**src/rtl/fir_pkg.sv**
```systemverilog
// Shared types and default sizing for the FIR coefficient loader slice.
package fir_pkg;

    typedef enum logic [1:0] {
        ST_IDLE,
        ST_SEND,
        ST_FIN
    } state_t;

    localparam int unsigned DEF_COE_WIDTH     = 16;
    localparam int unsigned DEF_COE_TAPS      = 22;
    localparam int unsigned DEF_COE_SEL_WIDTH = 2;
    localparam int unsigned DEF_ADDR_WIDTH    = 5;
    localparam int unsigned DEF_RELOAD_INDEX  = 3;

endpackage

```
**src/rtl/fir_coe_stage_ram.sv**
```systemverilog
// Coefficient staging buffer: COE_TAPS words, synchronous write, combinational read.
module fir_coe_stage_ram #(
    parameter int unsigned COE_WIDTH  = fir_pkg::DEF_COE_WIDTH,
    parameter int unsigned COE_TAPS   = fir_pkg::DEF_COE_TAPS,
    parameter int unsigned ADDR_WIDTH = fir_pkg::DEF_ADDR_WIDTH
) (
    input  logic                  clk,
    input  logic                  rst,
    input  logic                  wr_en,
    input  logic [ADDR_WIDTH-1:0] wr_addr,
    input  logic [COE_WIDTH-1:0]  wr_data,
    input  logic [ADDR_WIDTH-1:0] rd_addr,
    output logic [COE_WIDTH-1:0]  rd_data
);
    import fir_pkg::*;

    localparam logic [ADDR_WIDTH:0] TAPS_W = (ADDR_WIDTH+1)'(COE_TAPS);

    logic [COE_WIDTH-1:0] mem [COE_TAPS];

    always_ff @(posedge clk or posedge rst) begin
        if (rst) begin
            for (int unsigned i = 0; i < COE_TAPS; i++) begin
                mem[i] <= '0;
            end
        end else if (wr_en) begin
            mem[wr_addr] <= wr_data;
        end
    end

    // Addresses past the last tap read as zero rather than off the end of the array.
    always_comb begin
        rd_data = '0;
        if ({1'b0, rd_addr} < TAPS_W) begin
            rd_data = mem[rd_addr];
        end
    end

endmodule

```
**src/rtl/fir_coe_loader.sv**
```systemverilog
// Host-side coefficient reload / bank-select driver for fir_top.
// Optional: FIR_COE_LOADER_AUTO_SEL_EN selects RELOAD_INDEX in the FIN cycle.
module fir_coe_loader #(
    parameter int unsigned COE_WIDTH     = fir_pkg::DEF_COE_WIDTH,
    parameter int unsigned COE_TAPS      = fir_pkg::DEF_COE_TAPS,
    parameter int unsigned COE_SEL_WIDTH = fir_pkg::DEF_COE_SEL_WIDTH,
    parameter int unsigned ADDR_WIDTH    = fir_pkg::DEF_ADDR_WIDTH,
    parameter int unsigned RELOAD_INDEX  = fir_pkg::DEF_RELOAD_INDEX
) (
    input  logic                     clk,
    input  logic                     rst,
    input  logic                     wr_vld_i,
    input  logic [ADDR_WIDTH-1:0]    wr_addr_i,
    input  logic [COE_WIDTH-1:0]     wr_data_i,
    input  logic                     commit_i,
    input  logic                     sel_req_vld_i,
    input  logic [COE_SEL_WIDTH-1:0] sel_req_index_i,
    input  logic                     err_clr_i,
    output logic                     busy_o,
    output logic                     done_o,
    output logic                     err_o,
    output logic                     coe_reload_vld_o,
    output logic [COE_WIDTH-1:0]     coe_reload_data_o,
    output logic                     coe_sel_vld_o,
    output logic [COE_SEL_WIDTH-1:0] coe_sel_index_o
);
    import fir_pkg::*;

    localparam logic [ADDR_WIDTH:0]    TAPS_W   = (ADDR_WIDTH+1)'(COE_TAPS);
    localparam logic [COE_SEL_WIDTH-1:0] AUTO_IDX = COE_SEL_WIDTH'(RELOAD_INDEX);
`ifdef FIR_COE_LOADER_AUTO_SEL_EN
    localparam bit AUTO_SEL = 1'b1;
`else
    localparam bit AUTO_SEL = 1'b0;
`endif

    state_t                   state, state_nxt;
    logic [ADDR_WIDTH:0]      cnt, cnt_nxt;
    logic                     pend_vld, pend_vld_nxt;
    logic [COE_SEL_WIDTH-1:0] pend_idx, pend_idx_nxt;
    logic                     busy_nxt, done_nxt, err_nxt;
    logic                     reload_vld_nxt;
    logic [COE_WIDTH-1:0]     reload_data_nxt;
    logic                     sel_vld_nxt;
    logic [COE_SEL_WIDTH-1:0] sel_idx_nxt;

    logic                     idle;
    logic                     addr_ok;
    logic                     wr_en;
    logic                     err_set;
    logic [ADDR_WIDTH-1:0]    rd_addr;
    logic [COE_WIDTH-1:0]     rd_data;

    assign idle    = (state == ST_IDLE);
    assign addr_ok = ({1'b0, wr_addr_i} < TAPS_W);
    assign wr_en   = wr_vld_i && idle && addr_ok;
    assign err_set = (wr_vld_i && !(idle && addr_ok)) || (commit_i && !idle);
    assign rd_addr = (state == ST_SEND) ? cnt[ADDR_WIDTH-1:0] : '0;

    fir_coe_stage_ram #(
        .COE_WIDTH  (COE_WIDTH),
        .COE_TAPS   (COE_TAPS),
        .ADDR_WIDTH (ADDR_WIDTH)
    ) u_stage (
        .clk     (clk),
        .rst     (rst),
        .wr_en   (wr_en),
        .wr_addr (wr_addr_i),
        .wr_data (wr_data_i),
        .rd_addr (rd_addr),
        .rd_data (rd_data)
    );

    always_ff @(posedge clk or posedge rst) begin
        if (rst) begin
            state             <= ST_IDLE;
            cnt               <= '0;
            pend_vld          <= 1'b0;
            pend_idx          <= '0;
            busy_o            <= 1'b0;
            done_o            <= 1'b0;
            err_o             <= 1'b0;
            coe_reload_vld_o  <= 1'b0;
            coe_reload_data_o <= '0;
            coe_sel_vld_o     <= 1'b0;
            coe_sel_index_o   <= '0;
        end else begin
            state             <= state_nxt;
            cnt               <= cnt_nxt;
            pend_vld          <= pend_vld_nxt;
            pend_idx          <= pend_idx_nxt;
            busy_o            <= busy_nxt;
            done_o            <= done_nxt;
            err_o             <= err_nxt;
            coe_reload_vld_o  <= reload_vld_nxt;
            coe_reload_data_o <= reload_data_nxt;
            coe_sel_vld_o     <= sel_vld_nxt;
            coe_sel_index_o   <= sel_idx_nxt;
        end
    end

    // cnt holds the index of the next word to put on the bus.
    always_comb begin
        state_nxt       = state;
        cnt_nxt         = cnt;
        pend_vld_nxt    = pend_vld;
        pend_idx_nxt    = pend_idx;
        done_nxt        = 1'b0;
        reload_vld_nxt  = 1'b0;
        reload_data_nxt = '0;
        sel_vld_nxt     = 1'b0;
        sel_idx_nxt     = '0;

        case (state)
            ST_IDLE: begin
                if (commit_i) begin
                    state_nxt      = ST_SEND;
                    cnt_nxt        = (ADDR_WIDTH+1)'(1);
                    reload_vld_nxt = 1'b1;
                    // A same-cycle write to tap 0 has not reached the array yet.
                    reload_data_nxt = (wr_en && wr_addr_i == '0) ? wr_data_i : rd_data;
                    // A select arriving with the commit would land on the first reload word.
                    if (sel_req_vld_i) begin
                        pend_vld_nxt = 1'b1;
                        pend_idx_nxt = sel_req_index_i;
                    end
                end else if (sel_req_vld_i) begin
                    sel_vld_nxt = 1'b1;
                    sel_idx_nxt = sel_req_index_i;
                end
            end

            ST_SEND: begin
                if (sel_req_vld_i) begin
                    pend_vld_nxt = 1'b1;
                    pend_idx_nxt = sel_req_index_i;
                end
                if (cnt == TAPS_W) begin
                    state_nxt = ST_FIN;
                    done_nxt  = 1'b1;
                    if (AUTO_SEL) begin
                        sel_vld_nxt = 1'b1;
                        sel_idx_nxt = AUTO_IDX;
                    end
                end else begin
                    reload_vld_nxt  = 1'b1;
                    reload_data_nxt = rd_data;
                    cnt_nxt         = cnt + 1'b1;
                end
            end

            ST_FIN: begin
                state_nxt    = ST_IDLE;
                cnt_nxt      = '0;
                pend_vld_nxt = 1'b0;
                pend_idx_nxt = '0;
                // The pending select lands in the first IDLE cycle; a FIN-cycle request is newest.
                if (sel_req_vld_i) begin
                    sel_vld_nxt = 1'b1;
                    sel_idx_nxt = sel_req_index_i;
                end else if (pend_vld) begin
                    sel_vld_nxt = 1'b1;
                    sel_idx_nxt = pend_idx;
                end
            end

            default: begin
                state_nxt = ST_IDLE;
                cnt_nxt   = '0;
            end
        endcase

        busy_nxt = (state_nxt != ST_IDLE);

        err_nxt = err_o;
        if (err_clr_i) begin
            err_nxt = 1'b0;
        end else if (err_set) begin
            err_nxt = 1'b1;
        end
    end

endmodule
```
**config.mk**
```make
export PLATFORM = ihp-sg13g2
export DESIGN_NAME = fir_coe_loader
export DESIGN_NICKNAME = d
export VERILOG_FILES = /design/src/rtl/fir_pkg.sv /design/src/rtl/fir_coe_stage_ram.sv /design/src/rtl/fir_coe_loader.sv
export SDC_FILE = /design/constraint.sdc
export NUM_CORES = 1
export LEC_CHECK = 0
export BUFFER_PORTS_ARGS = -buffer_cell sg13g2_buf_2
export CAP_MARGIN = 15
export CORE_ASPECT_RATIO = 0.8
export CORE_MARGIN = 18
export CORE_UTILIZATION = 47
export DETAILED_ROUTE_END_ITERATION = 12
export PLACE_DENSITY_LB_ADDON = 0.05
export SYNTH_ARGS = -nofsm -noshare
export SYNTH_HDL_FRONTEND = slang
export SYNTH_SLANG_ARGS = --single-unit
```
**constraint.sdc**
```tcl
create_clock -name clk -period 8.4 [get_ports clk]
set_clock_uncertainty 0.05 [all_clocks]
set_input_delay 1.68 -clock clk [delete_from_list [all_inputs] [get_ports clk]]
set_output_delay 1.68 -clock clk [all_outputs]
set_load 0.01 [all_outputs]
```
-- After elaboration in Yosys (flattened, before gate mapping)
Index checks and enable logic that the tools add are counted.
- add/subtract/negate cells: 1
- $lt $le $gt $ge: 5
- eq/ne operators: 5
- mux-type cells: 41
- bitwise operators: 2
- reduce and logical (&&, ||, !) cells: 17
- operators by type and width (cell ; number):
    $bwmux W352 ; 1
    $mux W16 ; 7
    $bmux W16 S5 ; 1
    $demux W16 S5 ; 1
    $pmux W16 S2 ; 1
    $mux W2 ; 8
    $ge A6 B6 Y1 const B ; 2
    $mux W1 ; 12
    $mux W6 ; 2
    $not A5 Y6 ; 2
    $pmux W6 S2 ; 1
    $lt A5 B5 Y1 const B ; 2
    $pmux W2 S2 ; 2
    $logic_and A1 B1 Y1 ; 7
    $add A6 B1 Y6 const B ; 1
    $eq A6 B5 Y1 const B ; 1
    $lt A6 B1 Y1 const B ; 1
    $pmux W2 S3 ; 1
    $logic_not A5 Y1 ; 1
    $mux W5 ; 1
    $ne A2 B2 Y1 const B ; 2
    $pmux W1 S2 ; 2
    $reduce_and A2 Y1 ; 2
    $reduce_bool A2 Y1 ; 2
    other kinds (7) ; 8
- register bits after elaboration: 386
- bits of input ports: 29
- word-level logic and storage cells: 104

-- Depth between registers and ports, before layout
Gate-level depths: netlist (run 1).
- depth in word-level cells: 10
- mapped depth: 9
- depth with buffers taken out: 6

-- By module
A second synthesis (run 1) with hierarchy kept.
- cell total of the unflattened synthesis: 1408
- area total of the unflattened synthesis: 34344.1 um^2
- modules (own cells, without submodules) (module ; instances ; cells an instance ; area each (um^2) ; sequential area each (um^2)):
    fir_coe_stage_ram ; 1 ; 1232 ; 31366.7 ; 17244.1
    fir_coe_loader ; 1 ; 176 ; 2977.3 ; 1567.6

-- Least setup slack after synthesis (run 1)
No wires, ideal clock.
- kind: input port to flip-flop
- start: input wr_addr_i[2]
- end: register u_stage.mem[32] (netlist name)
- library setup time: 122 ps
- arrival time: 2523 ps
- data required time: 8228 ps
- slack: 5705 ps
- stages on the path: 6
- cell sequence: nor3_2 nand4_1 nor2_2 buf_8 buf_16 mux2_1
- longest elaborated chain between the ends: 6
- ends and longest elaborated chain (what ; line ; text):
    start, declared ; fir_coe_loader.sv:13 ; input logic [ADDR_WIDTH-1:0] wr_addr_i,
    $not A5 Y6 (implied by the code) ; fir_coe_stage_ram.sv:27 ; mem[wr_addr] <= wr_data;
    $ge A6 B6 Y1 (implied by the code) or $lt A6 B1 Y1 (tied branches) ; fir_coe_stage_ram.sv:27 ;
    $logic_and A1 B1 Y1 (implied by the code) ; fir_coe_stage_ram.sv:27 ;
    $mux W16 (implied by the code) ; fir_coe_stage_ram.sv:27 ;
    $demux W16 S5 ; fir_coe_stage_ram.sv:27 ;
    $bwmux W352 ; fir_coe_stage_ram.sv:27 ;
    end signal, assigned by index ; fir_coe_stage_ram.sv:27 ;
    end, declared ; fir_coe_stage_ram.sv:19 ; logic [COE_WIDTH-1:0] mem [COE_TAPS];
Several ways; a longest one is shown, not always the timed one.
A chain may end at the register's enable or synchronous reset.

==> results of run 1 <==
-- worst max-delay path, cell delays in order --
cell and delay [ns]:
buf_2 0.06, inv_1 0.14, buf_2 0.19, buf_1 0.22, buf_1 0.19, buf_1 0.18
buf_1 0.21, buf_1 0.22, buf_1 0.20, buf_1 0.24, buf_1 0.25
-- state kept, by name, indices dropped and copies added (netlist names) --
register           flops
u_stage.mem          352
coe_reload_data_o     16
cnt                    6
coe_sel_index_o        2
pend_idx               2
busy_o                 1
coe_sel_vld_o          1
done_o                 1
err_o                  1
pend_vld               1
state                  1
-- how the worst min path moves through the flow --
stage	startpoint	endpoint	slack [ns]	depth (start not counted)
after floorplan	pend_vld$_DFFE_PP0P_	pend_vld$_DFFE_PP0P_	0.22	2
after global placement	err_o$_DFFE_PP0P_	err_o$_DFFE_PP0P_	0.22	2
after detailed placement	err_o$_DFFE_PP0P_	err_o$_DFFE_PP0P_	0.23	2
after CTS	err_o$_DFFE_PP0P_	err_o$_DFFE_PP0P_	0.24	2
after global routing	err_o$_DFFE_PP0P_	err_o$_DFFE_PP0P_	0.25	2
final	err_o$_DFFE_PP0P_	err_o$_DFFE_PP0P_	0.24	2
-- final cells by class --
cell class	count	area, um^2	area share (%)
multi-input cells	932	12600	34.7
repair buffers	283	2150	5.93
inverters	19	103	0.286
clock buffers	57	2590	7.14
flip-flops and latches	384	18800	51.9
-- per-layer routing --
metal	vias to the layer above	track usage, %	routed length (um)
Metal1	5957	-	-
Metal2	5584	20.0	31600
Metal3	124	18.0	34600
Metal4	7	0.0459	734
Metal5	-	0.0927	206
-- placed cells by master (no fill, tap or decap), drive strengths merged, types with 20 or more instances in the layout --
cell      n
nand2b   63
o21ai    87
nand4    20
buf     340
a221oi   41
nand2    75
nand3    45
mux2    374
nor2     65
a21oi    49
and2     28
dfrbpq  384
-- cell families after synthesis --
kind of cell    count (synthesis)  synth area share (%)
mux                           390                  22.1
flops                         384                  56.2
simple gates                  344                  9.23
compound gates                194                  6.05
buf+inv                       178                  6.28
xor+xnor                        4                 0.173
-- through the flow --
stage	cells	hold slack, ns	worst slack, ns	utilization (%)
after CTS	1675	0.236	4.66	51.8
after floorplan	1494	0.223	0.000872	-
final	1675	0.238	4.66	51.8
after detailed placement	1618	0.229	4.38	48.1
after global routing	1675	0.252	4.49	51.8
after global placement	1618	0.222	4.41	48.1
-- report_power, final --
group	switching [uW]	internal, uW
logic	753	504
clock network	535	987
registers	88.7	2840
total	1380	4330
==> flow_summary.ini, run 1 <==
[sta]
tns_ns = 0
finalSetupViolCount = 0
finalCritPeriodShare_pct = 44.5
drv_fanout = 0
slew_violations = 0
rsz0062_at_grt = no
max_freq_ghz = 0.267
finalHoldViolCount = 0
maxSlewHeadroom_pct = 81.2
period_minus_slack_ns = 3.74
worst_pin_slew_ns = 0.472

[detailed_routing]
ant_nets = 0
wl_per_cell_um = 40.1
wl_um = 67100
vias = 11672
drt-initial-drc-count = 524
dr.pass1.iters = 4
avgViaCountPerCell = 6.97
drc = 0

[finish]
area_delta_synth_final_pct = 8.17
final_nets = 1706
nFillCells = 3648
layout-drive-gt1-share_pct = 7.76
antenna_cells = 0
final_cell_area_mm2 = 0.0362

[synth]
yosysTopAreaCell = dfrbpq_1
synth_commonest_cells = 384 x dfrbpq_1, 374 x mux2_1, 89 x buf_1
yosysSeqAreaShare_pct = 56.2
synth_area_mm2 = 0.0335
ys_ff_latch = 384
syn_area_per_cell_um2 = 22.4
synth_nets = 1523
yosys_warnings = 1
synth_ff_type = dfrbpq_1
yosysTopAreaCellShare_pct = 56.2
yosys-top-cells-area = dfrbpq_1 56%, mux2_1 20%, o21ai_1 2.4%
syn_inst = 1494
yosysMostFrequentCell = dfrbpq_1
ys_types = 35

[setup_path]
worstPathArrival_ns = 3.78
r2r_start = cnt[2]$_DFFE_PP0P_
cp_max_fo = 8
critPathCapture = u_stage.mem[335]$_DFFE_PP0P_
r2r_end = coe_reload_data_o[2]$_DFF_PP0_
reg2reg_depth = 8
critical_path_class = input pin to async pin
endpoint_kind = async pin
cp-start-kind = input pin
crit_required_ns = 8.44
r2r_setup_slack_ns = 5.86
startpoint = rst

[power_and_ir_drop]
power_density_mw_per_mm2 = 158
total_power_uw = 5710
leakagePower_uw = 2.35
ir_worst_vdd_uv = 1880

[cts]
clkSlewWorstSetupHoldPaths_ns = 0.03
cts_buffers = 57
cts.sinks = 384
cts_resized = 0
postCtsSetupBuffers = 0
clockBufferDepth = 3
hold_buffers = 0
clk_latency_ns = 0.28
h-tree-depth = 3
cts_root_buf = buf_16
cts_tree = done

[placement]
postPlaceCellArea_mm2 = 0.0336
post-dp-hpwl_um = 50700
gp_congestion = 0.454
port_buffers = 51

[min_path]
hold_path.class = flop to flop

[outcome]
status = complete, no violations

[grt]
grt_pass1_wl_um = 100000
antenna_found_initial = 0
grt_pass1_vias = 12995
grt.overflow.total = 0
grt_util_all_layers_pct = 9.52
grt_max_degree = 9

[die]
core_area_mm2 = 0.0699
tap_cells = 0
dieArea_mm2 = 0.0919
chipHeight_um = 275
die_x_um = 334
start_util_pct = 47.9
io_pins = 52
rows = 62

[job]
maxCapViolCount = 0
(Power assumes the default switching activity.)
==> run 2: changes to the inputs <==
==> constraint.sdc (replaced) <==
create_clock -name clk -period 3.5 [get_ports clk]
set_clock_uncertainty 0.05 [all_clocks]
set_input_delay 0.7 -clock clk [delete_from_list [all_inputs] [get_ports clk]]
set_output_delay 0.7 -clock clk [all_outputs]
set_load 0.01 [all_outputs]
==> run 2 against run 1 <==
First-iteration DRC count fell by 12%. Power is 140% higher. Register-to-register slack worse by 4.6 ns. Sequential share of layout area about the same. Combinational power increased by 130%. Critical path type is now flop to flop. Die area unchanged. Largest cell class unchanged.
==> flow_summary.ini, run 2 (synthesized netlist as in run 1, its figures left out) <==
[setup_path]
critical_path_class = flop to flop
endpoint_kind = flop
r2r_start = state[0]$_DFF_PP0_
cp_max_fo = 8
r2r_setup_slack_ns = 1.23
crit_chain = buf_1 -> nor2b_1 -> buf_1 -> buf_1 -> buf_1 -> buf_1 -> a221oi_1 -> or4_1 -> nand3_1
crit_buf_inv = 5
r2r_end = coe_reload_data_o[7]$_DFF_PP0_
cpPeakStageDelay_ns = 0.26
path_delay_family = buffers and inverters
crit_required_ns = 3.60
worstPathArrival_ns = 2.37
cp-start-kind = flop
startpoint = state[0]$_DFF_PP0_
slowest_stage = buf_1
reg2reg_depth = 9
cpMostUsedCell = buf_1

[finish]
largest_register_ffs = 352
final_common_cell = dfrbpq_1
area_delta_synth_final_pct = 8.26
final_nets = 1708
layout-drive-gt1-share_pct = 8.05
antenna_cells = 0
stdcell_count = 1677
top_register = u_stage.mem
most-common-layout-cells = 384 x dfrbpq_1, 374 x mux2_1, 229 x buf_1, 87 x o21ai_1, 72 x nand2_1
reg_top3 = u_stage.mem (352), coe_reload_data_o (16), cnt (6)

[grt]
grt_pass1_vias = 12884
grt.overflow.total = 0
grt_max_degree = 9
grt_util_all_layers_pct = 9.40
antenna_found_initial = 0
grt_pass1_wl_um = 99100

[detailed_routing]
drt-initial-drc-count = 462
ant_nets = 0
vias = 11641
wl_per_cell_um = 39.5
avgViaCountPerCell = 6.94
wl_um = 66300
dr.pass1.iters = 4
wl_metal3_um = 34500
top_layer_used = Metal4
drc = 0
wl_metal2_um = 31100
wl_metal4_um = 723

[die]
chipHeight_um = 275
tap_cells = 0
start_util_pct = 47.9
die_x_um = 334
io_pins = 52
dieArea_mm2 = 0.0919
rows = 62
core_area_mm2 = 0.0699

[sta]
tns_ns = 0
finalSetupViolCount = 0
holdWs_ns = 0.235
drv_fanout = 0
period_minus_slack_ns = 2.27
maxSlewHeadroom_pct = 74.1
rsz0062_at_grt = no
slew_violations = 0
finalCritPeriodShare_pct = 64.8
max_freq_ghz = 0.441
finalHoldViolCount = 0
worst_pin_slew_ns = 0.650

[placement]
post-dp-hpwl_um = 50400
gp_congestion = 0.449
port_buffers = 51
place_inst = 1620

[outcome]
status = complete, no violations

[min_path]
holdPathStages = 2
min_to = err_o$_DFFE_PP0P_
worstHoldStart = err_o$_DFFE_PP0P_
hold_path.class = flop to flop

[power_and_ir_drop]
total_power_uw = 13600
ir_worst_vdd_uv = 5600
power_density_mw_per_mm2 = 376
leakagePower_uw = 2.35

[job]
maxCapViolCount = 0

[cts]
clockBufferDepth = 3
postCtsSetupBuffers = 0
cts_root_buf = buf_16
hold_buffers = 0
h-tree-depth = 3
cts.sinks = 384
clkSlewWorstSetupHoldPaths_ns = 0.03
cts_buffers = 57
clk_latency_ns = 0.28
cts_resized = 0
cts_tree = done
run 2: layer usage:
layer | track usage [%] | vias up
Metal2 | 19.9 | 5570
Metal3 | 17.8 | 96
Metal5 | 0 | -
Metal1 | - | 5975
Metal4 | 0 | 0
run 2: metrics by stage:
stage	utilization [%]	setup slack, ns	cell area, um^2
2_1_floorplan	-	0.882	33500
3_3_place_gp	48.2	1.02	33700
3_5_place_dp	48.2	1.03	33700
4_1_cts	51.9	1.24	36300
5_1_grt	51.9	1.04	36300
6_report	51.9	1.23	36300
run 2: how the worst max path moves through the flow:
stage                                                 to  slack (ns)  cells past startpoint
final                     coe_reload_data_o[7]$_DFF_PP0_        1.23                      9
after global routing      coe_reload_data_o[0]$_DFF_PP0_        1.04                      8
after CTS                 coe_reload_data_o[7]$_DFF_PP0_        1.24                      7
after detailed placement     u_stage.mem[56]$_DFFE_PP0P_        1.03                      7
after global placement       u_stage.mem[52]$_DFFE_PP0P_        1.02                      7
after floorplan                         busy_o$_DFF_PP0_        0.88                      1
run 2: cell type report:
cell class	count	area (um^2)
Fill cell	3633	33600
Sequential cell	384	18800
Multi-Input combinational cell	932	12600
Clock buffer	57	2590
Timing Repair Buffer	285	2180
Inverter	19	109
run 2: power by group:
part	internal [uW]	switching, uW
registers	6810	219
logic	1210	1750
clock network	2370	1290
total	10400	3250
run 2: tightest hold or removal path, cell delays in order (launching register included):
cell and delay, ns:
dfrbpq_1 0.17, inv_1 0.03, a21oi_1 0.05
==> run 3: changes to the inputs <==
--- a/config.mk
+++ b/config.mk
@@ -5,6 +5,7 @@
 export SDC_FILE = /design/constraint.sdc
 export NUM_CORES = 1
 export LEC_CHECK = 0
+export ABC_AREA = 1
 export BUFFER_PORTS_ARGS = -buffer_cell sg13g2_buf_2
 export CAP_MARGIN = 15
 export CORE_ASPECT_RATIO = 0.8
==> constraint.sdc (replaced) <==
create_clock -name clk -period 2.3 [get_ports clk]
set_clock_uncertainty 0.05 [all_clocks]
set_input_delay 0.46 -clock clk [delete_from_list [all_inputs] [get_ports clk]]
set_output_delay 0.46 -clock clk [all_outputs]
set_load 0.01 [all_outputs]
==> run 3 against run 2 <==
Die area grew 14%. Combinational power grew 110%. Non-clock buffer count grew 133. Final area grew 10%. Sequential cell count is the same. Largest power group unchanged.
==> flow_summary.ini, run 3 <==
[die]
rows = 67
die_x_um = 357
start_util_pct = 47.7
tap_cells = 0
io_pins = 52
chipHeight_um = 293
dieArea_mm2 = 0.105
core_area_mm2 = 0.0812

[sta]
finalHoldViolCount = 0
period_minus_slack_ns = 1.98
tns_ns = 0
setup_ws_ns = 0.318
worst_pin_slew_ns = 0.388
maxSlewHeadroom_pct = 84.5
drv_fanout = 0
max_freq_ghz = 0.505
finalCritPeriodShare_pct = 86.2
finalSetupViolCount = 0
slew_violations = 0
rsz0062_at_grt = no

[detailed_routing]
wl_metal4_um = 1170
drc = 0
avgViaCountPerCell = 6.28
drt-initial-drc-count = 710
wl_metal2_um = 40300
wl_metal3_um = 43700
wl_per_cell_um = 33.0
ant_nets = 0
wl_um = 85200
vias = 16180
dr.pass1.iters = 5

[cts]
clockBufferDepth = 3
clkSlewWorstSetupHoldPaths_ns = 0.03
hold_buffers = 0
cts.sinks = 384
cts_resized = 0
h-tree-depth = 3
cts_tree = done
clk_latency_ns = 0.29
postCtsSetupBuffers = 0
cts_buffers = 57
cts_root_buf = buf_16

[synth]
synth_commonest_cells = 433 x o21ai_1, 404 x nand2_1, 384 x dfrbpq_1
synth_ff_type = dfrbpq_1
yosysTopAreaCellShare_pct = 48.6
syn_area_per_cell_um2 = 16.7
synth_area_mm2 = 0.0387
ys_ff_latch = 384
yosys_warnings = 1
yosysSeqAreaShare_pct = 48.6
ys_types = 29
syn_inst = 2316
yosysTopAreaCell = dfrbpq_1
yosys-top-cells-area = dfrbpq_1 49%, o21ai_1 10%, nand2_1 7.6%
synth_nets = 2345
yosysMostFrequentCell = o21ai_1

[grt]
grt_pass1_vias = 16868
metal3_usage_pct = 19.8
antenna_found_initial = 0
grt_max_degree = 9
grt_util_all_layers_pct = 10.6
use_metal2_pct = 22.7
grt.overflow.total = 0
grt_pass1_wl_um = 126000
use_metal4_pct = 0.0489
grt.busiest_layer = Metal2

[finish]
most-common-layout-cells = 433 x o21ai_1, 404 x nand2_1, 384 x dfrbpq_1, 312 x buf_1, 264 x nand2_2
stdcell_count = 2578
final_cell_area_mm2 = 0.0399
layout-drive-gt1-share_pct = 18.8
largest_register_ffs = 352
area_delta_synth_final_pct = 2.96
reg_top3 = u_stage.mem (352), coe_reload_data_o (16), cnt (6)
top_register = u_stage.mem
antenna_cells = 0
final_nets = 2609
final_common_cell = o21ai_1

[setup_path]
cpMostUsedCell = nand2_2
r2r_end = coe_reload_data_o[5]$_DFF_PP0_
cp_max_fo = 8
crit_buf_inv = 4
slowest_stage = dfrbpq_1
worstPathArrival_ns = 2.10
crit_chain = nand2_2 -> nor2_2 -> buf_4 -> buf_2 -> buf_2 -> buf_1 -> nand2b_2 -> nand3_1 -> nand3_1 -> nand2_1 -> nand2_2 -> nand2_1 -> nand2_2 -> nand2_2 -> nand2_2
endpoint_kind = flop
cpPeakStageDelay_ns = 0.29
crit_required_ns = 2.42
critical_path_class = flop to flop
path_delay_family = simple AND/OR/NAND/NOR gates
r2r_setup_slack_ns = 0.32
cp-start-kind = flop
reg2reg_depth = 15
r2r_start = state[0]$_DFF_PP0_

[placement]
place_inst = 2521
gp_congestion = 0.477
preCtsSetupSlack_ns = 0.315
postPlaceCellArea_mm2 = 0.0373
post-dp-hpwl_um = 66100
port_buffers = 51

[power_and_ir_drop]
swShare_pct = 28.7
power_density_mw_per_mm2 = 564
internal_power_uw = 16000
power_frac_seq_pct = 47.3
pwr-share-clk_pct = 25.0
leakagePower_uw = 2.79
switching_power_uw = 6450
pwr-share-comb_pct = 27.7
ir_worst_vdd_uv = 23000

[job]
maxCapViolCount = 0

[min_path]
hold_path.class = flop to flop
min_to = u_stage.mem[14]$_DFFE_PP0P_
holdPathStages = 2
worstHoldStart = u_stage.mem[14]$_DFFE_PP0P_

[outcome]
status = complete, no violations
## run 3: cell types whose count changed in the layout (fill, tap and decap cells not counted), moves of 32 or more
cell | previous run | this run
mux2_1 | 374 | 0
nand2b_1 | 63 | 120
buf_2 | 55 | 87
nand3_1 | 45 | 135
nand2_1 | 72 | 404
o21ai_1 | 87 | 433
nand2_2 | 3 | 264
buf_1 | 229 | 312
nor2_1 | 52 | 133
a221oi_1 | 41 | 0
inv_1 | 18 | 65
## run 3: per-layer routing
layer,part of all wire (%),up-vias
Metal5,0.0082,-
Metal4,1.4,2
Metal3,51,192
Metal2,47,7699
Metal1,-,8287
## run 3: worst max path at each step
stage | startpoint | end | slack (ns) | cells past startpoint
floorplan | rst | busy_o$_DFF_PP0_ | 0.74 | 1
detailed placement | cnt[2]$_DFFE_PP0P_ | coe_reload_data_o[4]$_DFF_PP0_ | 0.31 | 13
CTS | cnt[2]$_DFFE_PP0P_ | coe_reload_data_o[4]$_DFF_PP0_ | 0.30 | 13
finish | state[0]$_DFF_PP0_ | coe_reload_data_o[5]$_DFF_PP0_ | 0.32 | 15
global route | cnt[2]$_DFFE_PP0P_ | coe_reload_data_o[4]$_DFF_PP0_ | 0.16 | 13
global placement | cnt[2]$_DFFE_PP0P_ | coe_reload_data_o[4]$_DFF_PP0_ | 0.31 | 13
## run 3: kinds of logic (layout without fill, tap and decap cells)
| family | Yosys count | after routing | synth area share (%) |
|---|---|---|---|
| AO/OA/AOI/OAI | 495 | 495 | 11.6 |
| XOR/XNOR | 1 | 1 | 0.0375 |
| buffers and inverters | 294 | 556 | 13.8 |
| flip-flops | 384 | 384 | 48.6 |
| AND/OR/NAND/NOR | 1142 | 1142 | 26.0 |
## run 3: worst reg2reg max path, stage by stage (launching register included)
cell,delay (ns)
dfrbpq_1,0.29
nand2_2,0.22
nor2_2,0.10
buf_4,0.15
buf_2,0.12
buf_2,0.15
buf_1,0.18
nand2b_2,0.07
nand3_1,0.04
nand3_1,0.18
nand2_1,0.10
nand2_2,0.06
nand2_1,0.05
nand2_2,0.05
nand2_2,0.04
nand2_2,0.04
## run 3: through the flow
stage	utilization (%)	total power, uW	hold slack, ns
after floorplan	-	15200	0.214
after global placement	45.9	16900	0.225
after detailed placement	45.9	16900	0.228
after CTS	49.1	22500	0.188
after global routing	49.1	23500	0.186
final	49.1	22500	0.234
## run 3: power groups by stage
stage / Sequential [uW] / Combinational, uW / Clock, uW
after floorplan: 10600 / 4640 / 0
after global placement: 10700 / 6180 / 0
after detailed placement: 10700 / 6200 / 0
after CTS: 10600 / 6220 / 5650
after global routing: 10700 / 6920 / 5900
final: 10600 / 6220 / 5620
## run 3: area by class of cell
cell class,instances,area (um^2)
Fill cell,4770,41300
Inverter,81,510
Multi-Input combinational cell,1638,14600
Clock buffer,57,2590
Sequential cell,384,18800
Timing Repair Buffer,418,3380
